===== src/rtl/mem_burst_ctrl.sv =====
// Command-side controller for a 2^AW x DW synchronous-read memory: single-beat writes,
// wrapping read bursts, and a 2-entry output buffer that absorbs the read latency.
module mem_burst_ctrl #(
  parameter int AW = 4,
  parameter int DW = 8
) (
  input  logic          clk,
  input  logic          rst,
  input  logic          cmd_valid,
  output logic          cmd_ready,
  input  logic          cmd_we,
  input  logic [AW-1:0] cmd_adr,
  input  logic [AW-1:0] cmd_len,
  input  logic [DW-1:0] cmd_dat,
  output logic          rd_valid,
  input  logic          rd_ready,
  output logic [DW-1:0] rd_data,
  output logic          rd_last,
  output logic          busy,
  output logic [AW-1:0] adr,
  output logic          we,
  output logic [DW-1:0] dat_w,
  input  logic [DW-1:0] dat_r
);

  typedef enum logic [1:0] {IDLE = 2'd0, READ = 2'd1, DRAIN = 2'd2} state_t;

  state_t        state_r, state_nxt_s;
  logic [AW-1:0] rd_ptr_r, remaining_r;
  logic          inflight_r, inflight_last_r;
  logic [1:0]    fifo_cnt_r;
  logic [DW-1:0] head_data_r, tail_data_r;
  logic          head_last_r, tail_last_r;
  logic          rd_accept_s, pop_s, room_s, issue_s, issue_last_s;
  logic [2:0]    occupancy_s;

  assign rd_valid = (fifo_cnt_r != 2'd0);
  assign rd_data  = head_data_r;
  assign rd_last  = head_last_r;

  // Handshake and beat-issue decisions; occupancy counts buffered plus inflight beats.
  always_comb begin
    rd_accept_s = cmd_valid & cmd_ready & ~cmd_we;
    pop_s       = rd_valid & rd_ready;
    occupancy_s = {1'b0, fifo_cnt_r} + {2'b00, inflight_r} - {2'b00, pop_s};
    room_s      = (occupancy_s < 3'd2);
    if (state_r == READ) begin
      issue_s      = room_s;
      issue_last_s = (remaining_r == AW'(1));
    end else begin
      issue_s      = rd_accept_s;
      issue_last_s = (cmd_len == AW'(0));
    end
  end

  // State register.
  always_ff @(posedge clk or negedge rst) begin
    if (!rst) begin
      state_r <= IDLE;
    end else begin
      state_r <= state_nxt_s;
    end
  end

  // Next-state logic.
  always_comb begin
    state_nxt_s = state_r;
    case (state_r)
      IDLE: begin
        if (rd_accept_s) begin
          state_nxt_s = (cmd_len != AW'(0)) ? READ : DRAIN;
        end else begin
          state_nxt_s = IDLE;
        end
      end
      READ: begin
        if (issue_s && issue_last_s) begin
          state_nxt_s = DRAIN;
        end else begin
          state_nxt_s = READ;
        end
      end
      DRAIN: begin
        if (!inflight_r && ((fifo_cnt_r == 2'd1 && pop_s) || fifo_cnt_r == 2'd0)) begin
          state_nxt_s = IDLE;
        end else begin
          state_nxt_s = DRAIN;
        end
      end
      default: state_nxt_s = IDLE;
    endcase
  end

  // Command handshake and memory port; writes go straight through in IDLE.
  always_comb begin
    cmd_ready = 1'b0;
    busy      = 1'b1;
    adr       = rd_ptr_r;
    we        = 1'b0;
    dat_w     = cmd_dat;
    case (state_r)
      IDLE: begin
        cmd_ready = rst;
        busy      = 1'b0;
        adr       = cmd_adr;
        we        = cmd_valid & rst & cmd_we;
      end
      READ, DRAIN: begin
        busy = 1'b1;
      end
      default: begin
        busy = 1'b1;
      end
    endcase
  end

  // Burst pointer, beat counter and the one-cycle memory latency stage.
  always_ff @(posedge clk or negedge rst) begin
    if (!rst) begin
      rd_ptr_r        <= {AW{1'b0}};
      remaining_r     <= {AW{1'b0}};
      inflight_r      <= 1'b0;
      inflight_last_r <= 1'b0;
    end else begin
      inflight_r      <= issue_s;
      inflight_last_r <= issue_s & issue_last_s;
      if (rd_accept_s) begin
        rd_ptr_r    <= cmd_adr + AW'(1);
        remaining_r <= cmd_len;
      end else if (state_r == READ && issue_s) begin
        rd_ptr_r    <= rd_ptr_r + AW'(1);
        remaining_r <= remaining_r - AW'(1);
      end else begin
        rd_ptr_r    <= rd_ptr_r;
        remaining_r <= remaining_r;
      end
    end
  end

  // Two-entry output FIFO; head feeds the read stream.
  always_ff @(posedge clk or negedge rst) begin
    if (!rst) begin
      fifo_cnt_r  <= 2'd0;
      head_data_r <= {DW{1'b0}};
      tail_data_r <= {DW{1'b0}};
      head_last_r <= 1'b0;
      tail_last_r <= 1'b0;
    end else begin
      case ({inflight_r, pop_s})
        2'b10: begin
          if (fifo_cnt_r == 2'd0) begin
            head_data_r <= dat_r;
            head_last_r <= inflight_last_r;
          end else begin
            tail_data_r <= dat_r;
            tail_last_r <= inflight_last_r;
          end
          fifo_cnt_r <= fifo_cnt_r + 2'd1;
        end
        2'b01: begin
          head_data_r <= tail_data_r;
          head_last_r <= tail_last_r;
          fifo_cnt_r  <= fifo_cnt_r - 2'd1;
        end
        2'b11: begin
          if (fifo_cnt_r == 2'd1) begin
            head_data_r <= dat_r;
            head_last_r <= inflight_last_r;
          end else begin
            head_data_r <= tail_data_r;
            head_last_r <= tail_last_r;
            tail_data_r <= dat_r;
            tail_last_r <= inflight_last_r;
          end
        end
        default: begin
          fifo_cnt_r <= fifo_cnt_r;
        end
      endcase
    end
  end

endmodule


===== config.mk =====
export PLATFORM = ihp-sg13g2
export DESIGN_NAME = mem_burst_ctrl
export DESIGN_NICKNAME = d
export VERILOG_FILES = /design/src/rtl/mem_burst_ctrl.sv
export SDC_FILE = /design/constraint.sdc
export NUM_CORES = 1
export LEC_CHECK = 0
export ABC_AREA = 1
export ABC_CLOCK_PERIOD_IN_PS = 1600
export BUFFER_PORTS_ARGS = -buffer_cell sg13g2_buf_2
export CORE_MARGIN = 24
export CORE_UTILIZATION = 53
export DETAILED_ROUTE_END_ITERATION = 10
export GPL_TIMING_DRIVEN = 0
export HOLD_SLACK_MARGIN = 0.02
export PLACE_DENSITY = 0.82
export SYNTH_ARGS = -nofsm -noshare
export SYNTH_HDL_FRONTEND = slang
export SYNTH_SLANG_ARGS = --single-unit

===== constraint.sdc =====
create_clock -name clk -period 1.6 [get_ports clk]
set_clock_uncertainty 0.2 [all_clocks]
set_input_delay 0.08 -clock clk [delete_from_list [all_inputs] [get_ports clk]]
set_output_delay 0.08 -clock clk [all_outputs]
set_load 0.1 [all_outputs]

==> flow_summary.toml, run 1 <==
[run_status]
outcome = "finished clean"

[clocking]
insertion_delay_ps = 220
cts_tree = "built"
htree_levels = 3
clock_path_buffers = 2
cts_buffers = 9
cts_sinks = 32
path_clk_slew_ps = 40
cts_root_buf = "buf_4"

[floorplanning]
rows = 19
chipHeight_um = 125.2
well_tap_count = 0
dieArea_mm2 = 0.01568
initial_core_util = 0.5727
ios = 54
core_mm2 = 0.005516
die_x_um = 125.2

[global_routing]
grt_util_all_layers = 0.06209
grt_start_max_net_pins = 9
grt_overflow = 0
grt_pass1_vias = 1753
antenna_found_initial = 0
grt_pass1_wl_mm = 10.79

[power_and_ir_drop]
swShare = 0.4268
p_per_area_mw_per_mm2 = 1022
internal_power_mw = 2.451
p_total_mw = 4.276
clkPwrFrac = 0.091
leakage_nw = 116.0
peakVddDrop_mv = 10.59
pwr-share-comb = 0.503
switchingPower_mw = 1.825
p_seq_frac = 0.406

[cells_and_area]
multiInputGateArea_mm2 = 0.001283
n_fill_cell = 238
design_area_mm2 = 0.004186
area_delta_synth_final_pct = 32.51
final_core_util = 0.7589
final_nets = 349
drive_above_1_share = 0.2610
diodes = 0
regArea_mm2 = 0.001568
stdcell_count = 318

[hold_path]
min_from = "cmd_adr[2]"
worstHoldPathType = "in -> reg"
hold_path_end = "rd_ptr_r[3]"
holdPathStages = 7

[sta]
hold_viol = 0
setup_violations = 0
hold_ws_ps = 43.87
slew_headroom = 0.9057
period_minus_slack_ps = 1472
finalMaxSlewViolations = 0
drv_fanout = 0
tightest_slew_ps = 236.6
fmax_ghz = 0.6792
period_share = 0.9202

[synthesis]
avgSynthCellArea_um2 = 13.79
yosysMostFrequentCell = "nand2_1"
yosys_warnings = 1
syn_inst = 229
synth_top_area_share = 0.4963
synth_common_cells = "nand2_1, inv_1, o21ai_1"
synth.area.top_cells = "dfrbpq_1, o21ai_1, nand2_1"
ys_types = 23
ys_dominant_reg_cell = "dfrbpq_1"
yosysSeqAreaShare = 0.4963
syn_nets = 258
yosysTopAreaCell = "dfrbpq_1"
netlist_area_mm2 = 0.003159
synth-seq-cells = 32

[detailed_routing]
remaining_drc_errors = 0
avgViaCountPerCell = 5.377
first_iter_violations = 72
routed-via-count = 1710
wire_per_inst_um = 21.25
dr.pass1.iters = 4
ant_nets = 0
wirelength_mm = 6.758

[flow_run]
cap_violations = 0

[worst_setup_path]
cp_top_family = "buffers and inverters"
r2r-end = "rd_data[6]"
cp.required_ps = 1500
startpoint_type = "register"
rr_startpoint = "fifo_cnt_r[1]"
critPathKind = "reg -> reg"
endpoint_kind = "register"
path_cells = "inv_2 -> nand2b_1 -> nand2_1 -> o21ai_1 -> buf_2 -> buf_2 -> buf_8 -> buf_1 -> o21ai_1 -> a21oi_1 -> nor2_1"
cpPeakStageDelay_ps = 210
ff2ff_setup_slack_ps = 130
reg2reg_depth = 11
cp_slowest_cell = "dfrbpq_1"
cp_max_fo = 8
cp.arrival_ps = 1380
path_buf_inv = 5

[placed_design]
portBuffers = 45
dpl.hpwl_mm = 5.250
placed_cells = 288
place_area_mm2 = 0.003696
place_congestion = 0.5048
[sequential cells by signal, summed over array words and instances, names as in the netlist]
name,flops
rd_last,1
inflight_last_r,1
inflight_r,1
state_r,2
remaining_r,4
tail_last_r,1
rd_data,8
fifo_cnt_r,2
rd_ptr_r,4
tail_data_r,8
[cell usage in the layout (no fill, tap or decap), drive strengths merged]
cell type	Yosys	final
nand4	6	6
nand3	8	8
nand2	49	49
a221oi	1	1
nor2	28	28
nand2b	3	3
and3	1	1
o21ai	34	34
nor3	1	1
a21oi	12	12
a22oi	2	2
xnor2	2	2
dlygate4sd3	0	17
inv	37	37
dfrbpq	32	32
buf	13	85
[per-layer routing]
layer | up-vias | track usage | part of all wire | routed length (um)
Metal1 | 929 | - | - | -
Metal2 | 749 | 0.1570 | 0.55 | 3747
Metal3 | 32 | 0.09718 | 0.42 | 2871
Metal4 | 0 | 0.001183 | 0.021 | 140
Metal5 | - | 0 | 0 | 0
[cell families after synthesis]
kind of cell | after synthesis | synth area share
and+or+nand+nor | 96 | 0.2493
buffers and inverters | 50 | 0.09994
xor gates and xnor gates | 2 | 0.009190
AOI/OAI and AO/OA | 49 | 0.1453
DFF | 32 | 0.4963
[layout make-up]
cell class | instances | share of cell area
Timing Repair Buffer | 80 | 0.2076
Multi-Input combinational cell | 147 | 0.3065
Clock buffer | 9 | 0.03121
Buffer | 13 | 0.02904
Sequential cell | 32 | 0.3745
Inverter | 37 | 0.05115
[metrics by stage]
| stage | setup WS (ps) | setup TNS, ps |
|---|---|---|
| 6_report | 127.7 | 0 |
| 3_3_place_gp | -19.55 | -19.55 |
| 2_1_floorplan | -42.74 | -42.74 |
| 3_5_place_dp | -301.9 | -2263 |
| 5_1_grt | -17.64 | -20.77 |
| 4_1_cts | 23.45 | 0 |
[power groups by stage]
| stage | Clock, mW | Sequential, mW | Combinational (mW) |
|---|---|---|---|
| global placement | 0 | 1.74 | 1.97 |
| detailed placement | 0 | 1.75 | 2.05 |
| finish | 0.387 | 1.74 | 2.15 |
| global route | 0.429 | 1.76 | 2.34 |
| CTS | 0.400 | 1.74 | 2.11 |
| floorplan | 0 | 2.10 | 1.22 |
[how the worst max path moves through the flow]
stage                       start     endpoint  slack, ps  cells past startpoint
floorplan              state_r[0]  rd_ptr_r[3]        -40                      8
global placement              rst  rd_ptr_r[3]        -20                     10
detailed placement            rst   state_r[1]       -300                     12
CTS                    state_r[0]   state_r[1]         20                     11
global route           state_r[1]  rd_ptr_r[3]        -20                     12
finish              fifo_cnt_r[1]   rd_data[6]        130                     11
[worst reg2reg max path, delay by kind of cell (launching register included)]
family	cells	stage delay [ps]
buffers and inverters	5	540
flip-flops	1	210
AND/OR/NAND/NOR	3	200
AO/OA/AOI/OAI	3	200
[timing repair]
action,CTS,global route
cloned,0,0
hold buffers,17,0
gates resized for setup,5,8
setup buffers,1,3
endpoints found under the setup margin,10,21
pin swaps,1,3
endpoints found under the hold margin,30,0
Power figures use the tool's default switching activity.
==> run 2, diff against run 1 <==
--- a/config.mk
+++ b/config.mk
@@ -11,7 +11,6 @@
 export CORE_MARGIN = 24
 export CORE_UTILIZATION = 53
 export DETAILED_ROUTE_END_ITERATION = 10
-export GPL_TIMING_DRIVEN = 0
 export HOLD_SLACK_MARGIN = 0.02
 export PLACE_DENSITY = 0.82
 export SYNTH_ARGS = -nofsm -noshare
==> run 2 against run 1 <==
Compared with the run above:
- sequential share of layout area grew 1.1 points
- via count shrank 1.2%
- hold slack gained 4.8 ps
- sequential power is essentially flat
- first-iteration DRC count grew 39%
- setup slack gained 25 ps
- final area shrank 2.7%
- flip-flop and latch count is the same
- cell count shrank 4.7%
- wire length shrank 2.2%
- clock-buffer cell count is the same
- die area is the same
==> flow_summary.toml, run 2 (same netlist as run 1, synthesis figures left out) <==
[worst_setup_path]
critPathKind = "in -> reg"
cp.required_ps = 1510
endpoint = "rd_ptr_r[3]"
ff2ff_setup_slack_ps = 170
cp.arrival_ps = 1350
cp_max_fo = 8
r2r-end = "rd_ptr_r[3]"
endpoint_kind = "register"
startpoint_type = "primary input"
rr_startpoint = "state_r[1]"
startpoint = "rst"
reg2reg_depth = 11

[global_routing]
grt_pass1_vias = 1661
grt_overflow = 0
grt_util_all_layers = 0.05958
grt_start_max_net_pins = 9
antenna_found_initial = 0
grt_pass1_wl_mm = 10.35

[detailed_routing]
first_iter_violations = 100
remaining_drc_errors = 0
routed-via-count = 1690
wire_per_inst_um = 21.81
ant_nets = 0
dr.pass1.iters = 4
wirelength_mm = 6.608
avgViaCountPerCell = 5.578

[sta]
drv_fanout = 0
setup_ws_ps = 153.2
period_minus_slack_ps = 1447
period_share = 0.9043
tightest_slew_ps = 434.3
rsz0062_at_grt = "no"
slew_headroom = 0.8268
fmax_ghz = 0.6912
hold_viol = 0
setup_violations = 0
finalMaxSlewViolations = 0

[clocking]
insertion_delay_ps = 210
cts_buffers = 9
clock_path_buffers = 2
cts_root_buf = "buf_4"
cts_setup_buffers = 0
cts_tree = "built"
htree_levels = 3
cts_sinks = 32
path_clk_slew_ps = 40

[cells_and_area]
area_delta_synth_final_pct = 28.89
drive_above_1_share = 0.2145
final_common_cell = "nand2_1"
diodes = 0
mostFrequentLayoutCells = "nand2_1, buf_2, o21ai_1"
design_area_mm2 = 0.004072
final_nets = 334

[floorplanning]
chipHeight_um = 125.2
ios = 54
dieArea_mm2 = 0.01568
die_x_um = 125.2
well_tap_count = 0
rows = 19
initial_core_util = 0.5727
core_mm2 = 0.005516

[flow_run]
cap_violations = 0

[hold_path]
holdPathStages = 7
worstHoldPathType = "in -> reg"

[placed_design]
place_area_mm2 = 0.003531
dpl.hpwl_mm = 4.696
place_congestion = 0.4993
portBuffers = 37
place_ws_ps = 138.5

[run_status]
outcome = "finished clean"

[power_and_ir_drop]
p_per_area_mw_per_mm2 = 1020
peakVddDrop_mv = 7.618
leakage_nw = 119.8
==> run 2: what timing repair did <==
action | in CTS | in global routing
hold endpoints to repair | 40 | 0
setup endpoints to repair | 0 | 1
hold buffers | 25 | 0
gates resized for setup | 0 | 1
==> run 2: layer usage <==
metal	GRT usage	wire, um	part of all wire	vias up
Metal1	-	-	-	899
Metal4	0.0008870	148	0.022	0
Metal3	0.08719	2775	0.42	29
Metal5	0	0	0	-
Metal2	0.1588	3684	0.56	762
==> run 2: worst min path at each step <==
stage	from	endpoint	slack (ps)
floorplan	rst	fifo_cnt_r[0]	-20
global placement	cmd_dat[1]	dat_w[1]	-40
detailed placement	cmd_dat[1]	dat_w[1]	-40
CTS	cmd_adr[2]	rd_ptr_r[3]	40
global route	cmd_adr[2]	rd_ptr_r[2]	60
finish	cmd_adr[2]	rd_ptr_r[3]	50
==> run 2: worst max-delay path: stages <==
cell	delay (ps)
dlygate4sd3_1	350
buf_2	130
nand4_1	140
buf_2	160
inv_2	90
nand2_1	60
nand2_1	50
nand3_1	110
nand2_1	50
nand2_1	50
nand2_1	40
nand2_1	40
==> run 2: power by group <==
| part | internal [mW] | switching (mW) |
|---|---|---|
| combinational | 0.525 | 1.49 |
| clock | 0.205 | 0.186 |
| sequential | 1.62 | 0.124 |
| total | 2.35 | 1.80 |
==> run 2: through the flow <==
| stage | setup TNS (ps) | total power [mW] | util | hold WS [ps] | instances |
|---|---|---|---|---|---|
| 2_1_floorplan | -42.74 | 3.317 | - | -22.99 | 229 |
| 4_1_cts | 0 | 4.162 | 0.7378 | 36.72 | 303 |
| 3_3_place_gp | 0 | 3.647 | 0.6401 | -39.60 | 269 |
| 3_5_place_dp | 0 | 3.698 | 0.6401 | -39.60 | 269 |
| 5_1_grt | 0 | 4.395 | 0.7382 | 61.00 | 303 |
| 6_report | 0 | 4.154 | 0.7382 | 48.72 | 303 |
==> run 2: layout make-up <==
| cell class | instances | area [um2] |
|---|---|---|
| inverter | 37 | 214.1 |
| multi-input combinational | 147 | 1283 |
| clock buffer | 9 | 130.6 |
| timing repair buffer | 78 | 876.4 |
| sequential | 32 | 1568 |
| fill | 255 | 1444 |
==> run 3, diff against run 2 <==
--- a/config.mk
+++ b/config.mk
@@ -13,6 +13,7 @@
 export DETAILED_ROUTE_END_ITERATION = 10
 export HOLD_SLACK_MARGIN = 0.02
 export PLACE_DENSITY = 0.82
+export REMOVE_ABC_BUFFERS = 1
 export SYNTH_ARGS = -nofsm -noshare
 export SYNTH_HDL_FRONTEND = slang
 export SYNTH_SLANG_ARGS = --single-unit
==> run 3 against run 2 <==
Compared with the run above:
- utilization grew 1.1 points
- wire length grew 7.7%
- cell count grew 0.33%
- setup slack lost 33 ps
- hold slack gained 4.6 ps
- maximum frequency shrank 2.2%
- first-iteration DRC count grew 77%
- sequential power is essentially flat
==> flow_summary.toml, run 3 (same netlist as run 1, synthesis figures left out) <==
[clocking]
cts_sinks = 32
htree_levels = 3
cts_buffers = 9
cts_tree = "built"
insertion_delay_ps = 220
clock_path_buffers = 2
path_clk_slew_ps = 40
cts_setup_buffers = 0
cts_root_buf = "buf_4"

[sta]
drv_fanout = 0
hold_viol = 0
tightest_slew_ps = 456.2
tns_ps = 0
rsz0062_at_grt = "no"
period_minus_slack_ps = 1479
period_share = 0.9247
setup_violations = 0
slew_headroom = 0.8180
fmax_ghz = 0.6759
hold_ws_ps = 53.37
finalMaxSlewViolations = 0

[floorplanning]
ios = 54
die_x_um = 125.2
rows = 19
chipHeight_um = 125.2
core_mm2 = 0.005516
well_tap_count = 0
initial_core_util = 0.5727
dieArea_mm2 = 0.01568

[detailed_routing]
dr.pass1.iters = 4
avgViaCountPerCell = 5.641
routed-via-count = 1715
ant_nets = 0
remaining_drc_errors = 0
wire_per_inst_um = 23.42
first_iter_violations = 177
wirelength_mm = 7.119

[hold_path]
worstHoldPathType = "in -> reg"

[global_routing]
grt_overflow = 0
grt_pass1_wl_mm = 11.14
antenna_found_initial = 0
grt_pass1_vias = 1750
grt_util_all_layers = 0.06480
grt_start_max_net_pins = 9

[cells_and_area]
n_fill_cell = 234
final_common_cell = "nand2_1"
mostFrequentLayoutCells = "nand2_1, buf_2, inv_1, o21ai_1, dfrbpq_1"
final_nets = 335
area_delta_synth_final_pct = 30.79
diodes = 0
design_area_mm2 = 0.004131
drive_above_1_share = 0.2039

[worst_setup_path]
cp_slowest_cell = "dlygate4sd3_1"
cp.arrival_ps = 1380
cpPeakStageDelay_ps = 360
startpoint_type = "primary input"
critPathKind = "in -> reg"
cp_max_fo = 8
path_cells = "dlygate4sd3_1 -> buf_2 -> inv_2 -> nand2_2 -> nand2_1 -> inv_1 -> nor2_2 -> inv_1 -> nand2b_2 -> nand2_2 -> buf_1 -> nand3_1 -> o21ai_1"
path_buf_inv = 6
cp_top_family = "buffers and inverters"
cp.required_ps = 1500
endpoint_kind = "register"

[flow_run]
cap_violations = 0

[power_and_ir_drop]
leakage_nw = 121.5
peakVddDrop_mv = 8.711
p_per_area_mw_per_mm2 = 1012

[placed_design]
place_congestion = 0.5125
place_area_mm2 = 0.003585
dpl.hpwl_mm = 4.701
portBuffers = 37

[run_status]
outcome = "finished clean"
==> run 3: cell count changes in the layout (fill, tap and decap cells not counted), sizes merged <==
cell and delta:
buf +1
==> run 3: layout make-up <==
cell class                      count  area [um2]  area share
Inverter                           37       210.5     0.05094
Timing Repair Buffer               79       939.9      0.2275
Clock buffer                        9       130.6     0.03162
Sequential cell                    32        1568      0.3794
Multi-Input combinational cell    147        1283      0.3105
==> run 3: what timing repair did <==
item | CTS | global route
resized for setup | 0 | 1
setup endpoints to repair | 0 | 1
hold buffers | 25 | 0
endpoints found under the hold margin | 39 | 0
==> run 3: power breakdown <==
part / switching, mW / internal, mW
Sequential: 0.118 / 1.62
Clock: 0.178 / 0.205
Combinational: 1.51 / 0.553
==> run 3: worst paths after layout <==
check                            start        endpoint  slack (ps)  cells after the start
max                           rd_ready     rd_ptr_r[2]         120                     13
min                         cmd_adr[2]     rd_ptr_r[2]          50                      6
max reg2reg                 state_r[1]     rd_ptr_r[3]         150                      9
min reg2reg                rd_ptr_r[3]     rd_ptr_r[3]         100                      2
max in group asynchronous          rst     rd_ptr_r[0]         830                      3
min in group asynchronous          rst  remaining_r[0]          70                      2
==> run 3: stage by stage <==
stage / instances / utilization / total power [mW] / setup slack (ps)
2_1_floorplan: 216 / - / 3.225 / -627.9
3_3_place_gp: 270 / 0.6500 / 3.676 / 249.2
3_5_place_dp: 270 / 0.6500 / 3.721 / 213.8
4_1_cts: 304 / 0.7477 / 4.190 / 105.5
5_1_grt: 304 / 0.7490 / 4.425 / 39.96
6_report: 304 / 0.7490 / 4.180 / 120.5
==> run 3: metal layers <==
| layer | vias to the layer above | routed length [um] | track usage |
|---|---|---|---|
| Metal2 | 773 | 4017 | 0.1691 |
| Metal5 | - | 0 | 0 |
| Metal3 | 41 | 2963 | 0.09832 |
| Metal4 | 0 | 138 | 0 |
| Metal1 | 901 | - | - |
==> run 3: worst register-to-register path, stage delays in order (launching register included) <==
cell      delay (ps)
dfrbpq_1         210
nor2_2           130
nand4_1          100
buf_1            170
buf_1            130
o21ai_1          140
nand3_1          120
nand2_1           50
nand2_1           50
nand2_1           30
